[config.mk]
export PLATFORM = ihp-sg13g2
export DESIGN_NAME = gnn_job_ctrl_flat
export DESIGN_NICKNAME = d
export VERILOG_FILES = /design/src/rtl/gnn_job_ctrl_pkg.sv /design/src/rtl/gnn_job_ctrl_if.sv /design/src/rtl/gnn_watchdog.sv /design/src/rtl/gnn_job_ctrl.sv /design/src/flat_wrapper.sv
export SDC_FILE = /design/constraint.sdc
export NUM_CORES = 1
export LEC_CHECK = 0
export ABC_AREA = 0
export BUFFER_PORTS_ARGS = -buffer_cell sg13g2_buf_2
export CORE_MARGIN = 17
export CORE_UTILIZATION = 44
export DETAILED_ROUTE_END_ITERATION = 8
export PLACE_DENSITY = 0.87
export SLEW_MARGIN = 20
export SYNTH_ARGS = -nofsm -noshare
export SYNTH_HDL_FRONTEND = slang
export SYNTH_HIERARCHICAL = 1
export SYNTH_SLANG_ARGS = --single-unit
export TNS_END_PERCENT = 20
[constraint.sdc]
create_clock -name clk -period 1.2 [get_ports clk]
set_input_delay 0.24 -clock clk [delete_from_list [all_inputs] [get_ports clk]]
set_output_delay 0.24 -clock clk [all_outputs]
set_load 0.05 [all_outputs]
[src/rtl/gnn_job_ctrl_pkg.sv]
// Shared types, field widths and packed-bus index helpers for the GNN job sequencer.
package gnn_job_ctrl_pkg;

    typedef enum logic [1:0] {
        IDLE   = 2'd0,
        LAUNCH = 2'd1,
        WAIT   = 2'd2,
        RESULT = 2'd3
    } ctrl_state_t;

    localparam int NUM_NODES = 4;
    localparam int X_W       = 5;
    localparam int W_W       = 5;
    localparam int OUT_W     = 21;

    localparam int NUM_X     = NUM_NODES * 4;
    localparam int NUM_WGT   = 24;
    localparam int NUM_OUT   = NUM_NODES * 2;

    localparam int X_BUS_W   = NUM_X * X_W;
    localparam int W_BUS_W   = NUM_WGT * W_W;
    localparam int OUT_BUS_W = NUM_OUT * OUT_W;
    localparam int DONE_W    = NUM_OUT;

    function automatic int x_idx(input int n, input int i);
        return X_W * (4 * n + i);
    endfunction

    function automatic int w_idx(input int k);
        return W_W * k;
    endfunction

    function automatic int out_idx(input int n, input int j);
        return OUT_W * (2 * n + j);
    endfunction

    function automatic int done_idx(input int n, input int j);
        return 2 * n + j;
    endfunction

endpackage

[src/rtl/gnn_job_ctrl_if.sv]
// Job, datapath and result signal bundle; master is the host/datapath side, slave is the controller.
interface gnn_job_ctrl_if;
    import gnn_job_ctrl_pkg::*;

    logic                 job_valid;
    logic                 job_ready;
    logic [X_BUS_W-1:0]   job_x;
    logic [W_BUS_W-1:0]   job_w;
    logic [3:0]           job_tag;

    logic [X_BUS_W-1:0]   dp_x;
    logic [W_BUS_W-1:0]   dp_w;
    logic                 dp_in_ready;
    logic [OUT_BUS_W-1:0] dp_out;
    logic [DONE_W-1:0]    dp_done;

    logic                 res_valid;
    logic                 res_ready;
    logic [OUT_BUS_W-1:0] res_data;
    logic [3:0]           res_tag;
    logic                 res_err;
    logic [DONE_W-1:0]    res_miss;

    logic                 busy;
    logic [15:0]          job_count;
    logic [7:0]           err_count;

    modport master (
        output job_valid, job_x, job_w, job_tag, dp_out, dp_done, res_ready,
        input  job_ready, dp_x, dp_w, dp_in_ready, res_valid, res_data, res_tag,
               res_err, res_miss, busy, job_count, err_count
    );

    modport slave (
        input  job_valid, job_x, job_w, job_tag, dp_out, dp_done, res_ready,
        output job_ready, dp_x, dp_w, dp_in_ready, res_valid, res_data, res_tag,
               res_err, res_miss, busy, job_count, err_count
    );

endinterface

[src/rtl/gnn_watchdog.sv]
// Clearable up-counter bounding the WAIT phase; flags the first cycle after clear and the last allowed cycle.
module gnn_watchdog #(
    parameter int TIMEOUT_CYCLES = 16,
    parameter int TCNT_W         = $clog2(TIMEOUT_CYCLES + 1)
) (
    input  logic              clk,
    input  logic              rst_n,
    input  logic              clr,
    input  logic              inc,
    output logic [TCNT_W-1:0] cnt,
    output logic              first,
    output logic              expire
);

    always_ff @(posedge clk or negedge rst_n) begin
        if (!rst_n) begin
            cnt <= '0;
        end else if (clr) begin
            cnt <= '0;
        end else if (inc && cnt != TCNT_W'(TIMEOUT_CYCLES)) begin
            cnt <= cnt + TCNT_W'(1);
        end
    end

    assign first  = (cnt == '0);
    assign expire = (cnt == TCNT_W'(TIMEOUT_CYCLES - 1));

endmodule

[src/rtl/gnn_job_ctrl.sv]
// Job sequencer: accepts one job, strobes the datapath, waits for all done flags under a watchdog,
// then holds the result until the consumer takes it.
module gnn_job_ctrl
    import gnn_job_ctrl_pkg::*;
#(
    parameter int TIMEOUT_CYCLES = 16,
    parameter int TCNT_W         = $clog2(TIMEOUT_CYCLES + 1)
) (
    input logic          clk,
    input logic          rst_n,
    gnn_job_ctrl_if.slave bus
);

    ctrl_state_t       state_q;
    ctrl_state_t       state_d;

    logic              take_job;
    logic              done_hit;
    logic              abort_hit;
    logic              res_hs;
    logic              wd_clr;
    logic              wd_inc;
    logic              wd_first;
    logic              wd_expire;
    logic [TCNT_W-1:0] wd_cnt;
    logic [3:0]        tag_q;

    gnn_watchdog #(
        .TIMEOUT_CYCLES (TIMEOUT_CYCLES),
        .TCNT_W         (TCNT_W)
    ) u_watchdog (
        .clk    (clk),
        .rst_n  (rst_n),
        .clr    (wd_clr),
        .inc    (wd_inc),
        .cnt    (wd_cnt),
        .first  (wd_first),
        .expire (wd_expire)
    );

    always_ff @(posedge clk or negedge rst_n) begin
        if (!rst_n) begin
            state_q <= IDLE;
        end else begin
            state_q <= state_d;
        end
    end

    always_comb begin
        state_d   = state_q;
        take_job  = 1'b0;
        done_hit  = 1'b0;
        abort_hit = 1'b0;
        res_hs    = 1'b0;
        wd_clr    = 1'b0;
        wd_inc    = 1'b0;
        case (state_q)
            IDLE: begin
                if (bus.job_valid) begin
                    take_job = 1'b1;
                    state_d  = LAUNCH;
                end
            end
            LAUNCH: begin
                wd_clr  = 1'b1;
                state_d = WAIT;
            end
            WAIT: begin
                wd_inc = 1'b1;
                // The first WAIT cycle may still see the previous job's flags.
                if (!wd_first && (&bus.dp_done)) begin
                    done_hit = 1'b1;
                    state_d  = RESULT;
                end else if (wd_expire) begin
                    abort_hit = 1'b1;
                    state_d   = RESULT;
                end
            end
            RESULT: begin
                if (bus.res_ready) begin
                    res_hs  = 1'b1;
                    state_d = IDLE;
                end
            end
            default: state_d = IDLE;
        endcase
    end

    assign bus.job_ready   = (state_q == IDLE);
    assign bus.busy        = (state_q != IDLE);
    assign bus.dp_in_ready = (state_q == LAUNCH);

    always_ff @(posedge clk or negedge rst_n) begin
        if (!rst_n) begin
            bus.dp_x      <= '0;
            bus.dp_w      <= '0;
            tag_q         <= '0;
            bus.res_valid <= 1'b0;
            bus.res_data  <= '0;
            bus.res_tag   <= '0;
            bus.res_err   <= 1'b0;
            bus.res_miss  <= '0;
            bus.job_count <= '0;
            bus.err_count <= '0;
        end else begin
            if (take_job) begin
                bus.dp_x <= bus.job_x;
                bus.dp_w <= bus.job_w;
                tag_q    <= bus.job_tag;
            end
            if (done_hit) begin
                bus.res_valid <= 1'b1;
                bus.res_data  <= bus.dp_out;
                bus.res_tag   <= tag_q;
                bus.res_err   <= 1'b0;
                bus.res_miss  <= '0;
            end else if (abort_hit) begin
                bus.res_valid <= 1'b1;
                bus.res_data  <= '0;
                bus.res_tag   <= tag_q;
                bus.res_err   <= 1'b1;
                bus.res_miss  <= ~bus.dp_done;
            end
            if (res_hs) begin
                bus.res_valid <= 1'b0;
                if (!bus.res_err) begin
                    bus.job_count <= bus.job_count + 16'd1;
                end else if (bus.err_count != 8'hFF) begin
                    bus.err_count <= bus.err_count + 8'd1;
                end
            end
        end
    end

endmodule

[src/flat_wrapper.sv]
// flat-port wrapper written by rule: the top's interface ports become plain ports
module gnn_job_ctrl_flat import gnn_job_ctrl_pkg::*;
#(
    parameter int TIMEOUT_CYCLES = 16,
    parameter int TCNT_W         = $clog2(TIMEOUT_CYCLES + 1)
)
  (clk, rst_n, bus_job_valid, bus_job_x, bus_job_w, bus_job_tag, bus_dp_out, bus_dp_done, bus_res_ready, bus_job_ready, bus_dp_x, bus_dp_w, bus_dp_in_ready, bus_res_valid, bus_res_data, bus_res_tag, bus_res_err, bus_res_miss, bus_busy, bus_job_count, bus_err_count);
  gnn_job_ctrl_if bus_i ();
  input logic clk;
  input logic rst_n;
  input wire logic [$bits(bus_i.job_valid)-1:0] bus_job_valid;
  input wire logic [$bits(bus_i.job_x)-1:0] bus_job_x;
  input wire logic [$bits(bus_i.job_w)-1:0] bus_job_w;
  input wire logic [$bits(bus_i.job_tag)-1:0] bus_job_tag;
  input wire logic [$bits(bus_i.dp_out)-1:0] bus_dp_out;
  input wire logic [$bits(bus_i.dp_done)-1:0] bus_dp_done;
  input wire logic [$bits(bus_i.res_ready)-1:0] bus_res_ready;
  output wire logic [$bits(bus_i.job_ready)-1:0] bus_job_ready;
  output wire logic [$bits(bus_i.dp_x)-1:0] bus_dp_x;
  output wire logic [$bits(bus_i.dp_w)-1:0] bus_dp_w;
  output wire logic [$bits(bus_i.dp_in_ready)-1:0] bus_dp_in_ready;
  output wire logic [$bits(bus_i.res_valid)-1:0] bus_res_valid;
  output wire logic [$bits(bus_i.res_data)-1:0] bus_res_data;
  output wire logic [$bits(bus_i.res_tag)-1:0] bus_res_tag;
  output wire logic [$bits(bus_i.res_err)-1:0] bus_res_err;
  output wire logic [$bits(bus_i.res_miss)-1:0] bus_res_miss;
  output wire logic [$bits(bus_i.busy)-1:0] bus_busy;
  output wire logic [$bits(bus_i.job_count)-1:0] bus_job_count;
  output wire logic [$bits(bus_i.err_count)-1:0] bus_err_count;
  assign bus_i.job_valid = bus_job_valid;
  assign bus_i.job_x = bus_job_x;
  assign bus_i.job_w = bus_job_w;
  assign bus_i.job_tag = bus_job_tag;
  assign bus_i.dp_out = bus_dp_out;
  assign bus_i.dp_done = bus_dp_done;
  assign bus_i.res_ready = bus_res_ready;
  assign bus_job_ready = bus_i.job_ready;
  assign bus_dp_x = bus_i.dp_x;
  assign bus_dp_w = bus_i.dp_w;
  assign bus_dp_in_ready = bus_i.dp_in_ready;
  assign bus_res_valid = bus_i.res_valid;
  assign bus_res_data = bus_i.res_data;
  assign bus_res_tag = bus_i.res_tag;
  assign bus_res_err = bus_i.res_err;
  assign bus_res_miss = bus_i.res_miss;
  assign bus_busy = bus_i.busy;
  assign bus_job_count = bus_i.job_count;
  assign bus_err_count = bus_i.err_count;
  gnn_job_ctrl #(.TIMEOUT_CYCLES(TIMEOUT_CYCLES), .TCNT_W(TCNT_W)) u_core (.clk(clk), .rst_n(rst_n), .bus(bus_i));
endmodule
* Word-level counts from Yosys, hierarchy flattened *
Cells that the tools add are included.

cells by class
  bitwise gates (word level) = 2
  equality and inequality tests = 9
  muxes and demuxes = 28
  $add $sub $neg = 3
  reduce and logical (&&, ||, !) cells = 13

operator list
  kind                                                                   count
  168-bit 2-to-1 mux                                                     2
  16-bit by 1-bit adder with 16-bit output, second input constant        1
  8-bit 2-to-1 mux                                                       2
  1-bit 2-to-1 mux                                                       15
  5-bit 2-to-1 mux                                                       2
  8-bit by 1-bit adder with 8-bit output, second input constant          1
  2-bit 2-to-1 mux                                                       4
  4-bit 2-to-1 mux                                                       2
  8-bit != test, second input constant                                   1
  8-bit inverter                                                         1
  2-bit case mux with 4 select lines                                     1
  8-bit AND reduction                                                    1
  3-bit AND reduction                                                    2
  2-bit nonzero test                                                     3
  5-bit by 1-bit adder with 5-bit output, second input constant          1
  5-bit by 4-bit equality test with 1-bit output, second input constant  1
  5-bit logical NOT                                                      1
  5-bit != test, second input constant                                   1
  2-bit equality test, second input constant                             2
  2-bit != test, second input constant                                   2
  3-bit by 2-bit != test with 1-bit output, second input constant        1
  3-bit nonzero test                                                     1
  2-bit by 1-bit equality test with 1-bit output, second input constant  1
  1-bit logical AND                                                      2
  other kinds (4)                                                        4

storage, ports and cells
  register bits after elaboration = 417
  logic and storage cells = 67
  output and inout bits = 409

* Longest topological paths before layout *
  word-level depth = 8
  mapped depth = 9
  mapped depth without buffers = 6

* Hierarchy *
Netlist, hierarchy kept.

modules (own cells, without submodules)
  module        cells each  times used  area an instance (um^2)
  gnn_job_ctrl  1,294       1           29,995.7
  gnn_watchdog  27          1           455.4

* Least setup slack after synthesis *
Ideal clock, no wire load.

  path kind = reg-to-reg
  from = register u_core.state_q[1]
  to = register u_core/bus.dp_w[100] (netlist name)
  clock period less this slack = 1.300 ns
  library setup time = 0.121 ns
  setup slack = -0.100 ns
  arrival = 1.179 ns
  data required time = 1.079 ns
  stages on the path, launching flop included = 8
  cell sequence = dfrbpq_1 -> buf_8 -> nor2_1 -> nand2_1 -> buf_4 -> buf_8 -> buf_8 -> mux2_1

on the way
  word-level cells in the longest chain between the ends = 2

RTL lines
  item                      line                source
  start: declaration        gnn_job_ctrl.sv:14  ctrl_state_t state_q;
  start signal: assignment  gnn_job_ctrl.sv:45  state_q <= state_d;
  2-bit logical NOT         --
  named net bus_job_ready   flat_wrapper.sv:18  output wire logic [$bits(bus_i.job_ready)-1:0] bus_job_ready;
  1-bit 2-to-1 mux          gnn_job_ctrl.sv:57  case (state_q)

The timed path passes the listed nets, and every way through them passes these cells.
A chain may end at the register's enable or synchronous reset.

* Final worst setup path *
  from = register u_core.u_watchdog.cnt[0]
  to = register u_core/bus.res_data[118] (netlist name)

on the way
  elaborated cells on any way between the ends = 11

RTL lines
  item                                            line                source
  start: declaration                              gnn_watchdog.sv:10  output logic [TCNT_W-1:0] cnt,
  start signal: assignment                        gnn_watchdog.sv:21  cnt <= cnt + TCNT_W'(1);
  5-bit by 4-bit equality test with 1-bit output  gnn_watchdog.sv:26  assign expire = (cnt == TCNT_W'(TIMEOUT_CYCLES - 1));
  named net u_core.wd_expire                      gnn_job_ctrl.sv:24  logic wd_expire;
  1-bit 2-to-1 mux                                gnn_job_ctrl.sv:74  end else if (wd_expire) begin
  1-bit 2-to-1 mux                                gnn_job_ctrl.sv:71  if (!wd_first && (&bus.dp_done)) begin
  1-bit 2-to-1 mux                                gnn_job_ctrl.sv:57
  2-bit nonzero test (no line)                    --

The timed path passes the listed nets, and every way through them passes these cells.

==> out/metrics.csv <==
stage;metric;value;unit
synth;netlist.top_cell.by_area;sg13g2_dfrbpq_1;
clock_tree;htree_levels;3;
clock_tree;cts_root_buffer;sg13g2_buf_8;
drt;num_vias;15800;
sta;timing.final.max_slew_violations;0;
synth;synth.area.mux_share;12.6;%
drt;totalWireLength;106;mm
worst_setup_path;regToRegStartpoint;u_core/u_watchdog/cnt[0]$_DFFE_PN0P_;
cells_and_area;flow.area_growth_from_synthesis;43.7;%
floorplan;chipHeight;297;µm
place;detailed_place_hpwl;71.0;mm
power_and_ir_drop;total_power_of_the_final_layout;56.5;mW
synth;dominant_combinational_cell_family_by_area_after_synthesis;multiplexers;
global_route;globalRouteOverflowTotal;0;
clock_tree;clk_slew_on_worst_s_h_paths;30;ps
cells_and_area;antenna_cells;0;
floorplan;core_area;68500;µm²
drt;remaining_drc_errors;0;
sta;hold_violations;0;
cells_and_area;final_net_count;2763;
hold_path;hold_path_depth;3;
run_status;outcome;complete, but fails checks;
hold_path;min_from;bus_dp_out[27];
synth;synth_compound_gate_area_share;5.70;%
sta;max_slew.worst_pin.slew;266;ps
power_and_ir_drop;leakagePower;2050;nW
sta;grt_setup_unrepaired;true;
sta;pins_over_their_fanout_limit;0;
sta;period_minus_slack;1400;ps
sta;finalSetupViolations;181;
floorplan;starting_density_of_the_core;44.5;%
synth;post_synth_main_area_contributors;sg13g2_dfrbpq_1, sg13g2_mux2_1, sg13g2_o21ai_1;
clock_tree;cts.hold.buffers_added;0;
floorplan;placement_rows;69;
run_status;failed_checks;negative setup slack;
global_route;grt_pass1_wl;138;mm
cells_and_area;commonest_non_fill_non_tap_cells_in_the_layout;sg13g2_buf_2, sg13g2_dfrbpq_1, sg13g2_mux2_1;
sta;worst_hold_slack;55.5;ps
clock_tree;cts.sink_count;417;
global_route;grt.total_usage;14.0;%
worst_setup_path;worstSetupEndpointType;register;
synth;seq_area_frac_synth;67.1;%
cells_and_area;final_common_cell;sg13g2_buf_2;
worst_setup_path;crit_required;1410;ps
drt;drtIter0Drc;1603;
synth;netlist-cell-type-count;31;
sta;timing.slew.headroom;89.4;%
drt;first_pass_drt_iterations;5;
synth;synth_top_area_share;67.1;%
hold_path;hold-path-endpoint;u_core/bus.res_data[27]$_DFFE_PN0P_;
synth;synth-xor-area-share;1.00;%
synth;post_synth_net_total;1705;
drt;antenna_violating_nets_post_route;0;
cells_and_area;drive_gt1_share;47.1;%
floorplan;tapCellCount;0;
synth;ys_warn_count;5;
place;port_buffers;792;
clock_tree;numCtsBuffers;62;
worst_setup_path;timing.reg2reg.setup_slack;-200;ps
power_and_ir_drop;pwr_density_cell;1290;nW/µm²
hold_path;worst_hold_path_type;primary input to register;
place;globalplace.congestion;0.616;
synth;fraction_of_the_mapped_netlist_area_in_simple_logic_gates;6.38;%
global_route;grt_start_max_net_pins;9;
worst_setup_path;timing.setup.critical_path_class;register to register;
clock_tree;clk-insertion-delay-late;350;ps
worst_setup_path;crit_path_dat;1610;ps
floorplan;ioPinCount;793;
synth;synth_area;30500;µm²
power_and_ir_drop;vdd_drop_max;20600;µV
worst_setup_path;startpoint_type_of_the_worst_setup_path;register;
synth;post_synth.cell_area_avg;23.1;µm²
synth;synth-seq-cells;417;
sta;period_share;117;%
sta;max_freq;0.715;GHz
floorplan;die_area;88300;µm²
worst_setup_path;capture_instance_of_the_worst_register_to_register_path;u_core/bus.res_data[118]$_DFFE_PN0P_;
worst_setup_path;worstRegToRegCells;9;
drt;avgRoutedWirePerCell;44.3;µm
global_route;vias_in_the_first_global_route;15000;
drt;vias_per_cell;6.64;
clock_tree;clk_path_buf_depth;3;
synth;synth_cells;1321;
worst_setup_path;timing.critical_path.fanout_max;8;
clock_tree;cts_tree;done;
sta;final_critical_path_setup_slack;-199;ps
floorplan;die_width;297;µm
sta;final.setup_skew;9.96;ps
flow_run;max_cap_viol_count;0;
global_route;grt_antenna_before_repair;1;
==> kinds of logic (layout without fill, tap and decap cells) <==
group	after synthesis	count (layout)
XOR/XNOR	21	21
multiplexers	212	212
AO/OA/AOI/OAI	187	187
flip-flops	417	417
buffers and inverters	242	1303
AND/OR/NAND/NOR	242	242
==> flip-flops by register name (all words and copies together) (netlist names) <==
register and flops:
u_core/bus.res_data 168, u_core/bus.dp_w 120, u_core/bus.dp_x 80, u_core/bus.job_count 16
u_core/bus.err_count 8, u_core/bus.res_miss 8, u_core/u_watchdog/cnt 5, u_core/bus.res_tag 4
u_core/tag_q 4, u_core/state_q 2, u_core/bus.res_err 1, u_core/bus.res_valid 1
==> cell type report <==
cell class / instances / area [µm²]
Timing Repair Buffer: 1060 / 11400
Clock buffer: 66 / 2800
Sequential cell: 417 / 20400
Clock inverter: 1 / 5.44
Inverter: 176 / 960
Fill cell: 2746 / 24700
Multi-Input combinational cell: 662 / 8180
==> report_power, final <==
part           internal (mW)  total, mW  switching [mW]
logic                   5.97       17.6            11.6
registers               25.2       27.2            2.05
clock network           7.41       11.6            4.23
==> how the worst max path moves through the flow <==
stage                                          from                                    to  slack, ps  depth (start not counted)
2_1_floorplan   u_core/bus.job_count[6]$_DFFE_PN0P_  u_core/bus.job_count[14]$_DFFE_PN0P_          8                          5
3_3_place_gp                         bus_dp_done[0]  u_core/bus.res_data[163]$_DFFE_PN0P_       -210                          8
3_5_place_dp                         bus_dp_done[1]  u_core/bus.res_data[156]$_DFFE_PN0P_       -410                         10
4_1_cts        u_core/u_watchdog/cnt[1]$_DFFE_PN0P_  u_core/bus.res_data[115]$_DFFE_PN0P_       -150                         10
5_1_grt        u_core/u_watchdog/cnt[1]$_DFFE_PN0P_  u_core/bus.res_data[101]$_DFFE_PN0P_       -300                          9
6_report       u_core/u_watchdog/cnt[0]$_DFFE_PN0P_  u_core/bus.res_data[118]$_DFFE_PN0P_       -200                          9
==> cell usage after synthesis <==
library cell,count
sg13g2_dfrbpq_1,417
sg13g2_mux2_1,212
sg13g2_nand2_1,179
sg13g2_inv_1,176
sg13g2_o21ai_1,170
sg13g2_buf_8,41
sg13g2_buf_2,20
sg13g2_nor2_1,15
sg13g2_xnor2_1,13
sg13g2_a21o_1,9
sg13g2_nand3_1,9
sg13g2_nand4_1,9
sg13g2_xor2_1,8
sg13g2_a21oi_1,7
sg13g2_and3_1,4
sg13g2_and4_1,4
sg13g2_nand2b_1,4
sg13g2_and2_1,3
sg13g2_nor2b_1,3
sg13g2_buf_1,2
sg13g2_buf_4,2
sg13g2_nor3_1,2
sg13g2_nor3_2,2
sg13g2_or2_1,2
sg13g2_or3_1,2
sg13g2_a21oi_2,1
sg13g2_buf_16,1
sg13g2_nand2b_2,1
sg13g2_nand3b_1,1
sg13g2_nor4_1,1
sg13g2_nor4_2,1
==> per-stage QoR <==
stage	cell area [µm²]	TNS (ps)	worst slack, ps	instances	utilization, %
finish	43800	-20780	-199	2382	63.9
global route	43800	-35830	-301	2382	63.9
CTS	42800	-12020	-152	2365	62.5
detailed placement	39000	-45530	-412	2285	56.9
global placement	38900	-26800	-213	2280	56.9
floorplan	30500	0	8.31	1321	-
==> critical path: stages, from the launching register on <==
cell and delay, ps:
sg13g2_dfrbpq_2 190, sg13g2_buf_2 90, sg13g2_nand4_1 180, sg13g2_nor2_2 140, sg13g2_inv_2 60, sg13g2_a21oi_2 110, sg13g2_buf_8 150, sg13g2_buf_2 150
sg13g2_buf_8 110, sg13g2_o21ai_1 90
==> repair_timing <==
item                                    4_1_cts  5_1_grt
endpoints found under the hold margin         0        0
resized for setup                           140      103
pin swaps                                    36       33
setup buffers                                13       20
endpoints found under the setup margin      186      200
==> per-layer routing <==
layer | global-route usage, % | wire length [µm]
Metal4 | 1.65 | 10200
Metal5 | 0.0927 | 196
Metal3 | 19.6 | 41500
Metal2 | 36.5 | 53700
Note: power is estimated with default switching activity, not from simulation.
